==> src/rtl/sw_gauss_filter_ctrl.sv <==
// Sliding-window Gaussian filter controller: scans every 3x3 window of the image memory,
// filters it with the 1-2-1/2-4-2/1-2-1 kernel and writes the result back at the window centre.
module sw_gauss_filter_ctrl #(
    parameter int unsigned IMG_W  = 256,
    parameter int unsigned IMG_H  = 256,
    parameter int unsigned RD_LAT = 2,
    parameter int unsigned WR_LAT = 2
) (
    input  logic        clk,
    input  logic        rst,
    input  logic        start,
    input  logic [7:0]  sw_pixel_1,
    input  logic [7:0]  sw_pixel_2,
    input  logic [7:0]  sw_pixel_3,
    input  logic [7:0]  sw_pixel_4,
    input  logic [7:0]  sw_pixel_5,
    input  logic [7:0]  sw_pixel_6,
    input  logic [7:0]  sw_pixel_7,
    input  logic [7:0]  sw_pixel_8,
    input  logic [7:0]  sw_pixel_9,
    output logic        rd,
    output logic [7:0]  addr_row_r,
    output logic [7:0]  addr_col_r,
    output logic        wr,
    output logic [7:0]  addr_row_w,
    output logic [7:0]  addr_col_w,
    output logic [7:0]  cl_pixel,
    output logic        busy,
    output logic        done,
    output logic [15:0] pix_cnt
);

    localparam int unsigned PIX_W  = 8;
    localparam int unsigned ADDR_W = 8;
    localparam int unsigned CNT_W  = 16;
    localparam int unsigned SUM_W  = 12;
    localparam int unsigned PH_MAX = (RD_LAT > WR_LAT) ? RD_LAT : WR_LAT;
    localparam int unsigned PH_W   = (PH_MAX < 2) ? 1 : $clog2(PH_MAX);

    typedef enum logic [2:0] {
        S_IDLE,
        S_READ,
        S_CALC,
        S_WRITE,
        S_DONE
    } state_t;

    state_t              r_state,      w_state_nxt;
    logic [ADDR_W-1:0]   r_row,        w_row_nxt;
    logic [ADDR_W-1:0]   r_col,        w_col_nxt;
    logic [PH_W-1:0]     r_phase,      w_phase_nxt;
    logic                r_rd,         w_rd_nxt;
    logic                r_wr,         w_wr_nxt;
    logic [ADDR_W-1:0]   r_addr_row_r, w_addr_row_r_nxt;
    logic [ADDR_W-1:0]   r_addr_col_r, w_addr_col_r_nxt;
    logic [ADDR_W-1:0]   r_addr_row_w, w_addr_row_w_nxt;
    logic [ADDR_W-1:0]   r_addr_col_w, w_addr_col_w_nxt;
    logic [PIX_W-1:0]    r_cl_pixel,   w_cl_pixel_nxt;
    logic                r_busy,       w_busy_nxt;
    logic                r_done,       w_done_nxt;
    logic [CNT_W-1:0]    r_pix_cnt,    w_pix_cnt_nxt;

    logic [SUM_W-1:0]    w_sum;
    logic [SUM_W-1:0]    w_sum_rnd;
    logic [PIX_W-1:0]    w_result;
    logic                w_rd_end;
    logic                w_wr_end;
    logic                w_col_more;
    logic                w_row_more;

    // Kernel weights are powers of two, so the MAC reduces to shifted adds; max 4080 + 8 fits 12 bits.
    assign w_sum = SUM_W'(sw_pixel_1)        + (SUM_W'(sw_pixel_2) << 1) + SUM_W'(sw_pixel_3)
                 + (SUM_W'(sw_pixel_4) << 1) + (SUM_W'(sw_pixel_5) << 2) + (SUM_W'(sw_pixel_6) << 1)
                 + SUM_W'(sw_pixel_7)        + (SUM_W'(sw_pixel_8) << 1) + SUM_W'(sw_pixel_9);
    assign w_sum_rnd = w_sum + SUM_W'(8);
    assign w_result  = w_sum_rnd[SUM_W-1:4];

    assign w_rd_end   = (r_phase == PH_W'(RD_LAT - 1));
    assign w_wr_end   = (r_phase == PH_W'(WR_LAT - 1));
    assign w_col_more = (r_col < ADDR_W'(IMG_W - 3));
    assign w_row_more = (r_row < ADDR_W'(IMG_H - 3));

    // State and output registers
    always_ff @(posedge clk) begin
        if (!rst) begin
            r_state      <= S_IDLE;
            r_row        <= '0;
            r_col        <= '0;
            r_phase      <= '0;
            r_rd         <= 1'b0;
            r_wr         <= 1'b0;
            r_addr_row_r <= '0;
            r_addr_col_r <= '0;
            r_addr_row_w <= '0;
            r_addr_col_w <= '0;
            r_cl_pixel   <= '0;
            r_busy       <= 1'b0;
            r_done       <= 1'b0;
            r_pix_cnt    <= '0;
        end else begin
            r_state      <= w_state_nxt;
            r_row        <= w_row_nxt;
            r_col        <= w_col_nxt;
            r_phase      <= w_phase_nxt;
            r_rd         <= w_rd_nxt;
            r_wr         <= w_wr_nxt;
            r_addr_row_r <= w_addr_row_r_nxt;
            r_addr_col_r <= w_addr_col_r_nxt;
            r_addr_row_w <= w_addr_row_w_nxt;
            r_addr_col_w <= w_addr_col_w_nxt;
            r_cl_pixel   <= w_cl_pixel_nxt;
            r_busy       <= w_busy_nxt;
            r_done       <= w_done_nxt;
            r_pix_cnt    <= w_pix_cnt_nxt;
        end
    end

    // Next-state and next-output logic; outputs are loaded on the edge that enters each state
    always_comb begin
        w_state_nxt      = r_state;
        w_row_nxt        = r_row;
        w_col_nxt        = r_col;
        w_phase_nxt      = r_phase;
        w_rd_nxt         = r_rd;
        w_wr_nxt         = r_wr;
        w_addr_row_r_nxt = r_addr_row_r;
        w_addr_col_r_nxt = r_addr_col_r;
        w_addr_row_w_nxt = r_addr_row_w;
        w_addr_col_w_nxt = r_addr_col_w;
        w_cl_pixel_nxt   = r_cl_pixel;
        w_busy_nxt       = r_busy;
        w_done_nxt       = 1'b0;
        w_pix_cnt_nxt    = r_pix_cnt;

        unique case (r_state)
            S_IDLE: begin
                w_rd_nxt   = 1'b0;
                w_wr_nxt   = 1'b0;
                w_busy_nxt = 1'b0;
                if (start) begin
                    w_state_nxt      = S_READ;
                    w_row_nxt        = '0;
                    w_col_nxt        = '0;
                    w_phase_nxt      = '0;
                    w_pix_cnt_nxt    = '0;
                    w_rd_nxt         = 1'b1;
                    w_addr_row_r_nxt = '0;
                    w_addr_col_r_nxt = '0;
                    w_busy_nxt       = 1'b1;
                end
            end

            S_READ: begin
                if (w_rd_end) begin
                    w_state_nxt = S_CALC;
                    w_phase_nxt = '0;
                    w_rd_nxt    = 1'b0;
                end else begin
                    w_phase_nxt = r_phase + PH_W'(1);
                end
            end

            S_CALC: begin
                w_state_nxt      = S_WRITE;
                w_wr_nxt         = 1'b1;
                w_addr_row_w_nxt = r_row + ADDR_W'(1);
                w_addr_col_w_nxt = r_col + ADDR_W'(1);
                w_cl_pixel_nxt   = w_result;
            end

            S_WRITE: begin
                if (w_wr_end) begin
                    w_phase_nxt   = '0;
                    w_wr_nxt      = 1'b0;
                    w_pix_cnt_nxt = r_pix_cnt + CNT_W'(1);
                    if (w_col_more) begin
                        w_state_nxt      = S_READ;
                        w_col_nxt        = r_col + ADDR_W'(1);
                        w_rd_nxt         = 1'b1;
                        w_addr_row_r_nxt = r_row;
                        w_addr_col_r_nxt = r_col + ADDR_W'(1);
                    end else begin
                        w_col_nxt = '0;
                        if (w_row_more) begin
                            w_state_nxt      = S_READ;
                            w_row_nxt        = r_row + ADDR_W'(1);
                            w_rd_nxt         = 1'b1;
                            w_addr_row_r_nxt = r_row + ADDR_W'(1);
                            w_addr_col_r_nxt = '0;
                        end else begin
                            w_state_nxt = S_DONE;
                            w_done_nxt  = 1'b1;
                        end
                    end
                end else begin
                    w_phase_nxt = r_phase + PH_W'(1);
                end
            end

            S_DONE: begin
                w_state_nxt = S_IDLE;
                w_busy_nxt  = 1'b0;
            end

            default: begin
                w_state_nxt = S_IDLE;
            end
        endcase
    end

    assign rd         = r_rd;
    assign wr         = r_wr;
    assign addr_row_r = r_addr_row_r;
    assign addr_col_r = r_addr_col_r;
    assign addr_row_w = r_addr_row_w;
    assign addr_col_w = r_addr_col_w;
    assign cl_pixel   = r_cl_pixel;
    assign busy       = r_busy;
    assign done       = r_done;
    assign pix_cnt    = r_pix_cnt;

endmodule
==> config.mk <==
export PLATFORM = asap7
export DESIGN_NAME = sw_gauss_filter_ctrl
export DESIGN_NICKNAME = d
export VERILOG_FILES = /design/src/rtl/sw_gauss_filter_ctrl.sv
export SDC_FILE = /design/constraint.sdc
export NUM_CORES = 1
export LEC_CHECK = 0
export BUFFER_PORTS_ARGS = -buffer_cell BUFx4_ASAP7_75t_R
export CAP_MARGIN = 20
export CORE_MARGIN = 1.5
export CORE_UTILIZATION = 56
export CORNER = TC
export DETAILED_ROUTE_END_ITERATION = 8
export GPL_TIMING_DRIVEN = 0
export PLACE_DENSITY_LB_ADDON = 0.15
export SLEW_MARGIN = 20
export SYNTH_ARGS = -nofsm -noshare
export SYNTH_HDL_FRONTEND = slang
export SYNTH_SLANG_ARGS = --single-unit
==> constraint.sdc <==
# times in ps, capacitances in fF
create_clock -name clk -period 665 [get_ports clk]
set_input_delay 99.75 -clock clk [delete_from_list [all_inputs] [get_ports clk]]
set_output_delay 99.75 -clock clk [all_outputs]
set_load 1 [all_outputs]
# == Yosys cells after proc, flatten, opt, wreduce, memory -nomap -nowiden ==
# Index checks and enable logic that the tools add are counted.
# word_totals
regBits,80
wordCells,93
mem_bits_rw,0
output_inout_bits,60
latch_bits,0
rom_bits,0
n_memories,0
# op_classes
muxes,36
magnitude_cmp,2
multipliers,0
shifts,0
add_sub_neg,13
bitwise_logic,3
n_reduce_logical,15
n_div,0
n_eq_ne,10
# ops
operator,n
$mux 8,11
$pmux 8 s2,4
$mux 16,2
$pmux 16 s2,1
$add 12x8->12,2
$add 12x9->12,2
$add 16x1->16 const B,1
$add 8x1->8 const B,2
$lt 8x8->1 const B,2
$mux 3,5
$add 11x9->12,1
$add 12x10->12,1
$add 12x4->12 const B,1
$pmux 3 s4,1
$add 10x8->11,1
$add 8x9->10,1
$ne 2x2->1 const B,5
$mux 1,8
$reduce_and 4->1,2
$eq 3x2->1 const B,2
$pmux 1 s3,2
$reduce_and 3->1,2
$reduce_bool 2->1,3
$reduce_bool 3->1,2
other kinds (11),15

# == Logic depth before layout (Yosys ltp) ==
# Gate-level depths: netlist of the first run.
# logic_depth
depth_word,9
mapped_depth,14
depth_no_buf,14

# == Least setup slack after synthesis of the first run ==
# Ideal clock, no wire load.
# synth_path
kind,in2reg
from,input port sw_pixel_1[5]
to,"register r_cl_pixel[4], in the netlist cl_pixel[4]"
n_path_buf,0
cell_stages,12
t_arrival_ps,585.3
required_time_ps,647.2
setup_ps,17.8
setup_slack_ps,61.9
cell_sequence,FAx1 > FAx1 > FAx1 > INVx1 > FAx1 > OA22x2 > AOI21x1 > NOR3x1 > OAI22x1 > MAJx2 > XOR2x2 > OA21x2
# synth_between
elab_chain_len,9
# synth_lines
element,line_no,rtl
start: declaration,12,"input logic [7:0] sw_pixel_1,"
$add 8x9->10,72,assign w_sum = SUM_W'(sw_pixel_1) + (SUM_W'(sw_pixel_2) << 1) + SUM_W'(sw_pixel_3)
$add 10x8->11,72,
$add 11x9->12,73,+ (SUM_W'(sw_pixel_4) << 1) + (SUM_W'(sw_pixel_5) << 2) + (SUM_W'(sw_pixel_6) << 1)
$add 12x10->12,73,
$add 12x9->12,73,
$add 12x8->12,74,+ SUM_W'(sw_pixel_7) + (SUM_W'(sw_pixel_8) << 1) + SUM_W'(sw_pixel_9);
$add 12x9->12,74,
$add 12x8->12,74,
$add 12x4->12,75,assign w_sum_rnd = w_sum + SUM_W'(8);
end signal: assignment,111,r_cl_pixel <= w_cl_pixel_nxt;
end: declaration,58,"logic [PIX_W-1:0] r_cl_pixel, w_cl_pixel_nxt;"
# No other way between the ends.
# A chain may end at the register's enable or synchronous reset.

# == Worst setup path in the final report of the first run ==
# layout_path
from,input port sw_pixel_1[5]
to,"register r_cl_pixel[6], in the netlist cl_pixel[6]"
# The elaborated chain is that of the path after synthesis.

==> results of run 1 <==
per-stage QoR:
| step | utilization | setup slack, ps | instances | hold slack [ps] | TNS [ps] |
|---|---|---|---|---|---|
| 4_1_cts | 0.698 | 49.0 | 866 | 69.1 | 0 |
| 3_5_place_dp | 0.685 | -16.9 | 851 | 68.9 | -43.5 |
| 3_3_place_gp | 0.685 | -9.51 | 851 | 68.0 | -22.3 |
| 6_report | 0.698 | 53.3 | 866 | 69.4 | 0 |
| 2_1_floorplan | - | 61.9 | 632 | 66.2 | 0 |
| 5_1_grt | 0.698 | 29.3 | 866 | 70.9 | 0 |
area by class of cell:
type,count,share of cell area
Clock inverter,1,0.000768
Timing Repair Buffer,133,0.143
Inverter,149,0.0686
Tap cell,86,0.0264
Sequential cell,80,0.246
Buffer,27,0.0224
Clock buffer,14,0.0181
Multi-Input combinational cell,376,0.475
path summary, 6_finish.rpt:
path	start	to	cells past startpoint	slack, ps
worst min register to register	pix_cnt[4]	pix_cnt[4]	2	69
worst max register to register	r_row[4]	addr_col_r[7]	7	313
worst min-delay path	pix_cnt[4]	pix_cnt[4]	2	69
worst max-delay path	sw_pixel_1[5]	cl_pixel[6]	13	53
cell usage in the layout (no fill, tap or decap), drive strengths merged, types with 4 or more instances in the layout:
master  instances
BUF           174
INV           150
DFFHQN         80
FA             52
OA211          39
AND2           37
NAND2          33
OR3            29
AO21           28
AND3           24
XNOR2          22
OR2            17
XOR2           15
OA21           15
NOR2           14
OAI21          13
AO32            7
OAI22           6
OR4             5
MAJ             5
AOI21           4
kinds of logic (layout without fill, tap and decap cells):
logic type / after synthesis / in the layout / synth area share
buf+inv: 176 / 324 / 0.112
fa+ha+maj: 57 / 57 / 0.146
compound gates: 118 / 118 / 0.171
xor+xnor: 37 / 37 / 0.0772
simple gates: 164 / 164 / 0.191
flops: 80 / 80 / 0.303
critical path: stages:
cell and delay, ps:
BUFx4 23, FAx1 67, FAx1 86, FAx1 58
INVx1 19, FAx1 110, OA22x2 46, AOI21x1 16
NOR3x1 24, OAI22x1 28, AO21x1 29, XNOR2x2 37
OA21x2 23
report_power, final:
group | internal (mW) | total, mW | switching [mW]
clock | 0.0479 | 0.0950 | 0.0471
combinational | 0.196 | 0.355 | 0.159
sequential | 0.148 | 0.150 | 0.00239
routing by layer:
layer  wire [µm]  track usage  up-vias
M7             0            0        -
M6             0            0        0
M5            63       0.0291        0
M4           180       0.0439       67
M3           756        0.185      327
M2           512        0.174     2961
M1             -            -     2169
state kept, by name (all words and copies together), names as in the netlist:
signal,flops
addr_row_w,8
addr_row_r,8
wr,1
r_state,3
pix_cnt,16
r_col,8
done,1
rd,1
cl_pixel,8
addr_col_r,8
busy,1
r_row,8
r_phase,1
addr_col_w,8
==> metrics, run 1 <==
Post-Route WL 1510 µm; IO Port Bufs 133; asr flop ratio synth 0; Final ANT Viol Nets 0; post-synthesis cell count 632; Nets 903; Layout Skew 4.98 ps; CP max FO 6; Ant. Diodes 0; syn avg cell area 0.122 µm²; die area 217 µm²; Area after DPL 93.2 µm²; Reg area 23.3 µm²; drt first pass iters 4; Vias/cell 6.38; P_leak 89.1 nW; main flop type after synthesis DFFHQNx1; DIE WIDTH 14.7 µm; Fillers 693; GRT Overall Usage 0.0885; Worst-Skew Late Latency 64 ps; Final Cell Area 94.9 µm²; Site Rows 43; # IOs 135; maximum VDD drop 2.59 mV; CP Capture Type flop; Critical Path RT 723 ps; Setup Viol. Count Final 0; Final Total Pwr 0.601 mW; die height 14.7 µm; Final Critical Period 612 ps; Root Buffer BUFx4; cell area power density 6330 mW/mm²; yosys synthesis warning count 1; Post-CTS Setup Inserts 0; vias in the first global route 5552; RSZ-0062 raised after global routing false; Synth top area share 0.303; Starting Density 0.566; total grt overflow 0; Post-Syn Nets 759; DRC Markers 0; most common cell in the synthesized netlist INVx1; Post-CTS Resized 0; type of the tightest min-delay check flop to flop; Max Cap Viol 0; global-route wire length before repair 2510 µm; Seq/Total Area, Yosys 0.303; initial DRC count 135; HPWL Detailed 1290 µm; largest net degree at the start of global routing 13; distinct cell type count after synthesis 35; Multi-input gate area 45.1 µm²; kind of critical path input pin to flop; Area growth syn-to-layout 23.2%; DR WL/cell 1.75 µm; Final Hold Violating Endpoints 0; Cell Area, Synth 77.1 µm²; synth top area cells DFFHQNx1, FAx1, INVx1; # clock sinks 80; Post-synth top cells INVx1, DFFHQNx1, FAx1, OA211x2, AND2x2; H-tree depth 3; placer congestion estimate 0.539; WP data arrival 670 ps; run status complete, no violations; CTS tree built; register bit count reported by yosys 80; Slew HR 0.584; Setup crit start kind input pin; core area 136 µm²; share of cells above drive strength 1 0.422; final number of max-transition violations 0; fmax 1.63 GHz; hold_buf cts 0; CTS max path bufs 2; Worst-Margin Slew 133 ps; vias 5524; Period Utilization, post-route 0.920; area leader, netlist DFFHQNx1; Worst-path clk slew 23 ps; clock buffer count from CTS 9
(Power assumes the default switching activity.)
==> inputs of run 2 (changes only) <==
--- a/config.mk
+++ b/config.mk
@@ -10,9 +10,10 @@
 export CORE_MARGIN = 1.5
 export CORE_UTILIZATION = 56
 export CORNER = TC
+export CTS_BUF_LIST = BUFx16f_ASAP7_75t_R
 export DETAILED_ROUTE_END_ITERATION = 8
 export GPL_TIMING_DRIVEN = 0
-export PLACE_DENSITY_LB_ADDON = 0.15
+export PLACE_DENSITY = 0.8
 export SLEW_MARGIN = 20
 export SYNTH_ARGS = -nofsm -noshare
 export SYNTH_HDL_FRONTEND = slang
==> run 2 against run 1 <==
Net effect: non-clock buffer count did not move; utilization is 1.1 points higher; register-to-register slack better by 4 ps; count of clock-buffer cells in the layout is 5 lower; combinational power hardly changed; sequential power about the same; maximum frequency is 2.3% lower; design area rose by 1.6%; highest routed layer unchanged.
==> metrics, run 2 (synthesis results as in run 1) <==
Max Cap Viol 0 (unchanged); combinational power share 0.536 (-0.055); clock buffer count from CTS 9 (unchanged); most frequent cells in the layout INVx1, BUFx4, DFFHQNx1; HPWL Detailed 1300 µm (+0.62%); Layout Skew 3.90 ps (-1.08 ps); cells along the critical path BUFx4 > FAx1 > FAx1 > FAx1 > INVx1 > FAx1 > OA22x2 > AOI21x1 > NOR3x1 > OAI22x1 > AO21x1 > XNOR2x2 > OA21x2; Slew HR 0.567 (-0.0174); Setup Viol. Count Final 0 (unchanged); Period Utilization, post-route 0.941 (+0.0215); Final Hold Violating Endpoints 0 (unchanged); setup ws final 39.0 ps (-14.3 ps); H-tree depth 3 (unchanged); worst path bufs/invs 2 (unchanged); # clock sinks 80 (unchanged); DRT M2 WL 531 µm (+3.7%); clock network fraction of total power 0.232 (+0.074); Post-Route WL 1520 µm (+0.60%); non-filler instance count after layout 867 (+0.12%); Starting Density 0.566 (unchanged); largest net degree at the start of global routing 13 (unchanged); global-route wire length before repair 2510 µm (unchanged); Final ANT Viol Nets 0 (unchanged); Area growth syn-to-layout 25.1%; Fillers 705 (+1.7%); WP data arrival 667 ps (-4 ps); CP max FO 6 (unchanged); cell internal pwr 0.442 mW (+13%); Multi-input gate area 45.1 µm² (unchanged); crit-path max cell delay 114 ps (+3 ps); CTS max path bufs 2 (unchanged); Worst-Margin Slew 139 ps (+5.57 ps); drt first pass iters 4 (unchanged); Crit path top cell by count FAx1; Final Total Pwr 0.663 mW (+10%); Area after DPL 93.2 µm² (unchanged); vias in the first global route 5533 (-0.34%); cell area power density 6870 mW/mm² (+8.6%); Nets 903 (unchanged); DRC Markers 0 (unchanged); Worst-Skew Late Latency 48 ps (-16 ps); DR WL/cell 1.75 µm (+0.48%); final number of max-transition violations 0 (unchanged); die height 14.7 µm (unchanged); Worst-path clk slew 11 ps (-12 ps); Vias/cell 6.28 (-1.6%); Post-CTS Resized 0 (unchanged); M4 Routed Length 200 µm (+11%); P_leak 91.8 nW (+3.0%); Worst path slowest cell FAx1; GRT Overall Usage 0.0891 (+0.000630); Ant. Diodes 0 (unchanged); Root Buffer BUFx16f; Final Cell Area 96.4 µm² (+1.6%); kind of critical path input pin to flop; vias 5442 (-1.5%); hold_buf cts 0 (unchanged); Net Switching 0.221 mW (+5.7%); die area 217 µm² (unchanged); core area 136 µm² (unchanged); worst slack, placed -17.0 ps (-0.145 ps); Switching Fraction 0.333 (-0.0144); Setup crit start kind input pin; cell count after placement 851 (unchanged); maximum VDD drop 3.30 mV (+28%); # IOs 135 (unchanged); run status complete, no violations; max reg flops 16 (unchanged); share of cells above drive strength 1 0.419 (-0.00310); M3 WL 754 µm (-0.26%); Final Critical Period 626 ps (+14.3 ps); critical path's top delay family adder cells; fmax 1.60 GHz (-2.3%); RSZ-0062 raised after global routing false; initial DRC count 133 (-1.5%); placer congestion estimate 0.564 (+4.6%); sequential power share 0.231 (-0.019); total grt overflow 0 (unchanged); IO Port Bufs 133 (unchanged); WHS 69.1 ps (-0.266 ps); CP Capture Type flop; DIE WIDTH 14.7 µm (unchanged); Reg area 23.3 µm² (unchanged); commonest non-fill, non-tap cell in the layout INVx1; Critical Path RT 706 ps (-18 ps); CTS tree built; Site Rows 43 (unchanged); Post-CTS Setup Inserts 0 (unchanged); type of the tightest min-delay check flop to flop
run 2: cell count changes in the layout (fill, tap and decap cells not counted), sizes merged:
cell	previous run	this run
INV	150	156
BUF	174	169
run 2: final timing paths:
kind | from | end | slack (ps) | depth (start not counted)
min | pix_cnt[13] | pix_cnt[13] | 69 | 2
max | sw_pixel_1[5] | cl_pixel[6] | 39 | 13
max reg2reg | r_row[4] | addr_row_r[7] | 317 | 7
min reg2reg | pix_cnt[13] | pix_cnt[13] | 69 | 2
run 2: metrics by stage:
step	TNS [ps]	util
after floorplan	0	-
after global placement	-22.5	0.685
after detailed placement	-47.2	0.685
after CTS	0	0.709
after global routing	0	0.709
final	0	0.709
run 2: worst register-to-register path, stage by stage (launching register included):
cell and delay (ps):
DFFHQNx1 72, OR3x1 48, OR5x1 61, OR3x2 54
NAND2x2 28, BUFx6f 27, AO32x1 27, AND2x2 20
run 2: layout make-up:
class | count | area share
flip-flops and latches | 80 | 0.242
well taps | 86 | 0.0260
inverters | 149 | 0.0676
multi-input cells | 376 | 0.468
plain buffers | 27 | 0.0221
repair buffers | 133 | 0.141
clock inverters | 7 | 0.00408
clock buffers | 9 | 0.0299
run 2: power groups by stage:
stage | logic (mW) | clock network [mW] | registers, mW
floorplan | 0.318 | 0 | 0.156
global placement | 0.353 | 0 | 0.157
detailed placement | 0.358 | 0 | 0.157
CTS | 0.358 | 0.154 | 0.153
global route | 0.375 | 0.159 | 0.153
finish | 0.356 | 0.154 | 0.153
run 2: layer usage:
metal	vias to the layer above	share of wire	GRT usage
M7	-	0	0
M3	297	0.50	0.188
M1	2173	-	-
M6	0	0	0
M4	47	0.13	0.0530
M5	0	0.024	0.0207
M2	2925	0.35	0.173
==> inputs of run 3 (changes only) <==
--- a/config.mk
+++ b/config.mk
@@ -13,6 +13,7 @@
 export CTS_BUF_LIST = BUFx16f_ASAP7_75t_R
 export DETAILED_ROUTE_END_ITERATION = 8
 export GPL_TIMING_DRIVEN = 0
+export MAX_ROUTING_LAYER = M5
 export PLACE_DENSITY = 0.8
 export SLEW_MARGIN = 20
 export SYNTH_ARGS = -nofsm -noshare
==> run 3 against run 2 <==
Net effect: wire length down 0.13%; global-route usage is 2.7 points higher; flip-flop and latch count is the same; die area is the same; setup slack worse by 1.3 ps; design area stayed put; utilization unchanged; count of clock-buffer cells in the layout did not move; critical endpoint unchanged.
==> metrics, run 3 (synthesis results as in run 1) <==
non-filler instance count after layout 867 (unchanged); commonest non-fill, non-tap cell in the layout INVx1; drt first pass iters 3 (-1); Nets 903 (unchanged); global-route wire length before repair 2500 µm (-0.44%); Post-CTS Setup Inserts 0 (unchanged); Final Hold Violating Endpoints 0 (unchanged); # IOs 135 (unchanged); final number of max-transition violations 0 (unchanged); Setup Viol. Count Final 0 (unchanged); core area 136 µm² (unchanged); DRT M2 WL 560 µm (+5.5%); cells along the critical path BUFx4 > FAx1 > FAx1 > FAx1 > INVx1 > FAx1 > OA22x2 > AOI21x1 > NOR3x1 > OAI22x1 > AO21x1 > XNOR2x2 > OA21x2; max reg flops 16 (unchanged); Site Rows 43 (unchanged); clock buffer count from CTS 9 (unchanged); total grt overflow 0 (unchanged); Post-Route WL 1520 µm (-0.13%); DIE WIDTH 14.7 µm (unchanged); maximum VDD drop 3.30 mV (about the same); M4 Routed Length 171 µm (-14%); GRT Overall Usage 0.116 (+0.0271); cell count after placement 851 (unchanged); CP Capture Type flop; die area 217 µm² (unchanged); WP data arrival 668 ps (+2 ps); # clock sinks 80 (unchanged); CTS tree built; Starting Density 0.566 (unchanged); crit-path max cell delay 115 ps (about the same); Max Cap Viol 0 (unchanged); CTS max path bufs 2 (unchanged); worst r2r path cells 7 (unchanged); largest net degree at the start of global routing 13 (unchanged); Post-CTS Resized 0 (unchanged); Final ANT Viol Nets 0 (unchanged); initial DRC count 131 (-1.5%); Worst path slowest cell FAx1; Reg2Reg Setup Slack 316 ps (about the same); RSZ-0062 raised after global routing false; Slew HR 0.562 (-0.00466); fmax 1.59 GHz (-0.21%); Worst-Margin Slew 140 ps (+1.49 ps); Area growth syn-to-layout 25.1% (unchanged); setup ws final 37.6 ps (-1.33 ps); placer congestion estimate 0.582 (+3.1%); share of cells above drive strength 1 0.419 (unchanged); type of the tightest min-delay check flop to flop; cell area power density 6870 mW/mm² (about the same); kind of critical path input pin to flop; CP max FO 6 (unchanged); Worst-path clk slew 11 ps (about the same); HPWL Detailed 1300 µm (unchanged); Critical Path RT 706 ps (about the same); Worst R2R End addr_row_r[7]; most frequent cells in the layout INVx1, BUFx4, DFFHQNx1; vias in the first global route 5566 (+0.60%); DRC Markers 0 (unchanged); DR WL/cell 1.75 µm (-0.13%); die height 14.7 µm (unchanged); WHS Path Cells 2 (unchanged); hold_buf cts 0 (unchanged); Period Utilization, post-route 0.943 (+0.00199); H-tree depth 3 (unchanged); hold_sp pix_cnt[13]; Root Buffer BUFx16f; Vias/cell 6.30 (+0.35%); Fillers 705 (unchanged); Hold Path End pix_cnt[13]; Worst-Skew Late Latency 48 ps (about the same); run status complete, no violations; vias 5461 (+0.35%); IO Port Bufs 133 (unchanged); Final Critical Period 627 ps (+1.33 ps); WHS 69.1 ps (+0.0155 ps); worst slack, placed -17.0 ps (-0.0103 ps); R2R Path Start r_row[4]; Layout Skew 3.58 ps (-0.314 ps); Ant. Diodes 0 (unchanged); Setup crit start kind input pin; M3 WL 740 µm (-1.9%); Crit path top cell by count FAx1; P_leak 91.8 nW (unchanged)
## run 3: worst max-delay path, delay by kind of cell
family | cells | cell delay [ps]
adders and majority gates | 4 | 320
buffers and inverters | 2 | 42
xor gates and xnor gates | 1 | 37
and+or+nand+nor | 1 | 22
AOI/OAI and AO/OA | 5 | 144
## run 3: how the worst max path moves through the flow
stage	start	to	slack (ps)	depth (start not counted)
finish	sw_pixel_1[5]	cl_pixel[6]	38	13
global route	sw_pixel_2[4]	cl_pixel[6]	5	13
CTS	sw_pixel_1[5]	cl_pixel[6]	32	13
detailed placement	sw_pixel_1[5]	cl_pixel[6]	-17	13
global placement	sw_pixel_1[5]	cl_pixel[6]	-10	13
floorplan	sw_pixel_1[5]	cl_pixel[4]	62	12
## run 3: power by group
group          total [mW]  switching (mW)  leakage, nW  internal, mW
Combinational       0.356           0.160         69.2         0.196
Sequential          0.153         0.00244         17.6         0.151
Clock               0.154          0.0584         4.94        0.0952
Total               0.663           0.221         91.8         0.442
## run 3: area by class of cell
| cell class | count | area, µm² | share of cell area |
|---|---|---|---|
| Clock buffer | 9 | 2.89 | 0.0299 |
| Sequential cell | 80 | 23.3 | 0.242 |
| Multi-Input combinational cell | 376 | 45.1 | 0.468 |
| Timing Repair Buffer | 133 | 13.6 | 0.141 |
| Tap cell | 86 | 2.51 | 0.0260 |
| Inverter | 149 | 6.52 | 0.0676 |
| Buffer | 27 | 2.13 | 0.0221 |
| Clock inverter | 7 | 0.394 | 0.00408 |
## run 3: layer usage
metal  global-route usage  up-vias  share of wire
M1                      -     2172              -
M2                  0.180     2943           0.37
M7                      -        -              0
M4                 0.0443       48           0.11
M3                  0.186      298           0.49
M6                      -        0              0
M5                 0.0243        0          0.030
## run 3: through the flow
stage          area [µm²]   util  setup TNS [ps]  total power, mW
2_1_floorplan        77.1      -               0            0.474
3_3_place_gp         93.2  0.685           -22.6            0.510
3_5_place_dp         93.2  0.685           -47.3            0.515
4_1_cts              96.4  0.709               0            0.666
5_1_grt              96.4  0.709               0            0.688
6_report             96.4  0.709               0            0.663
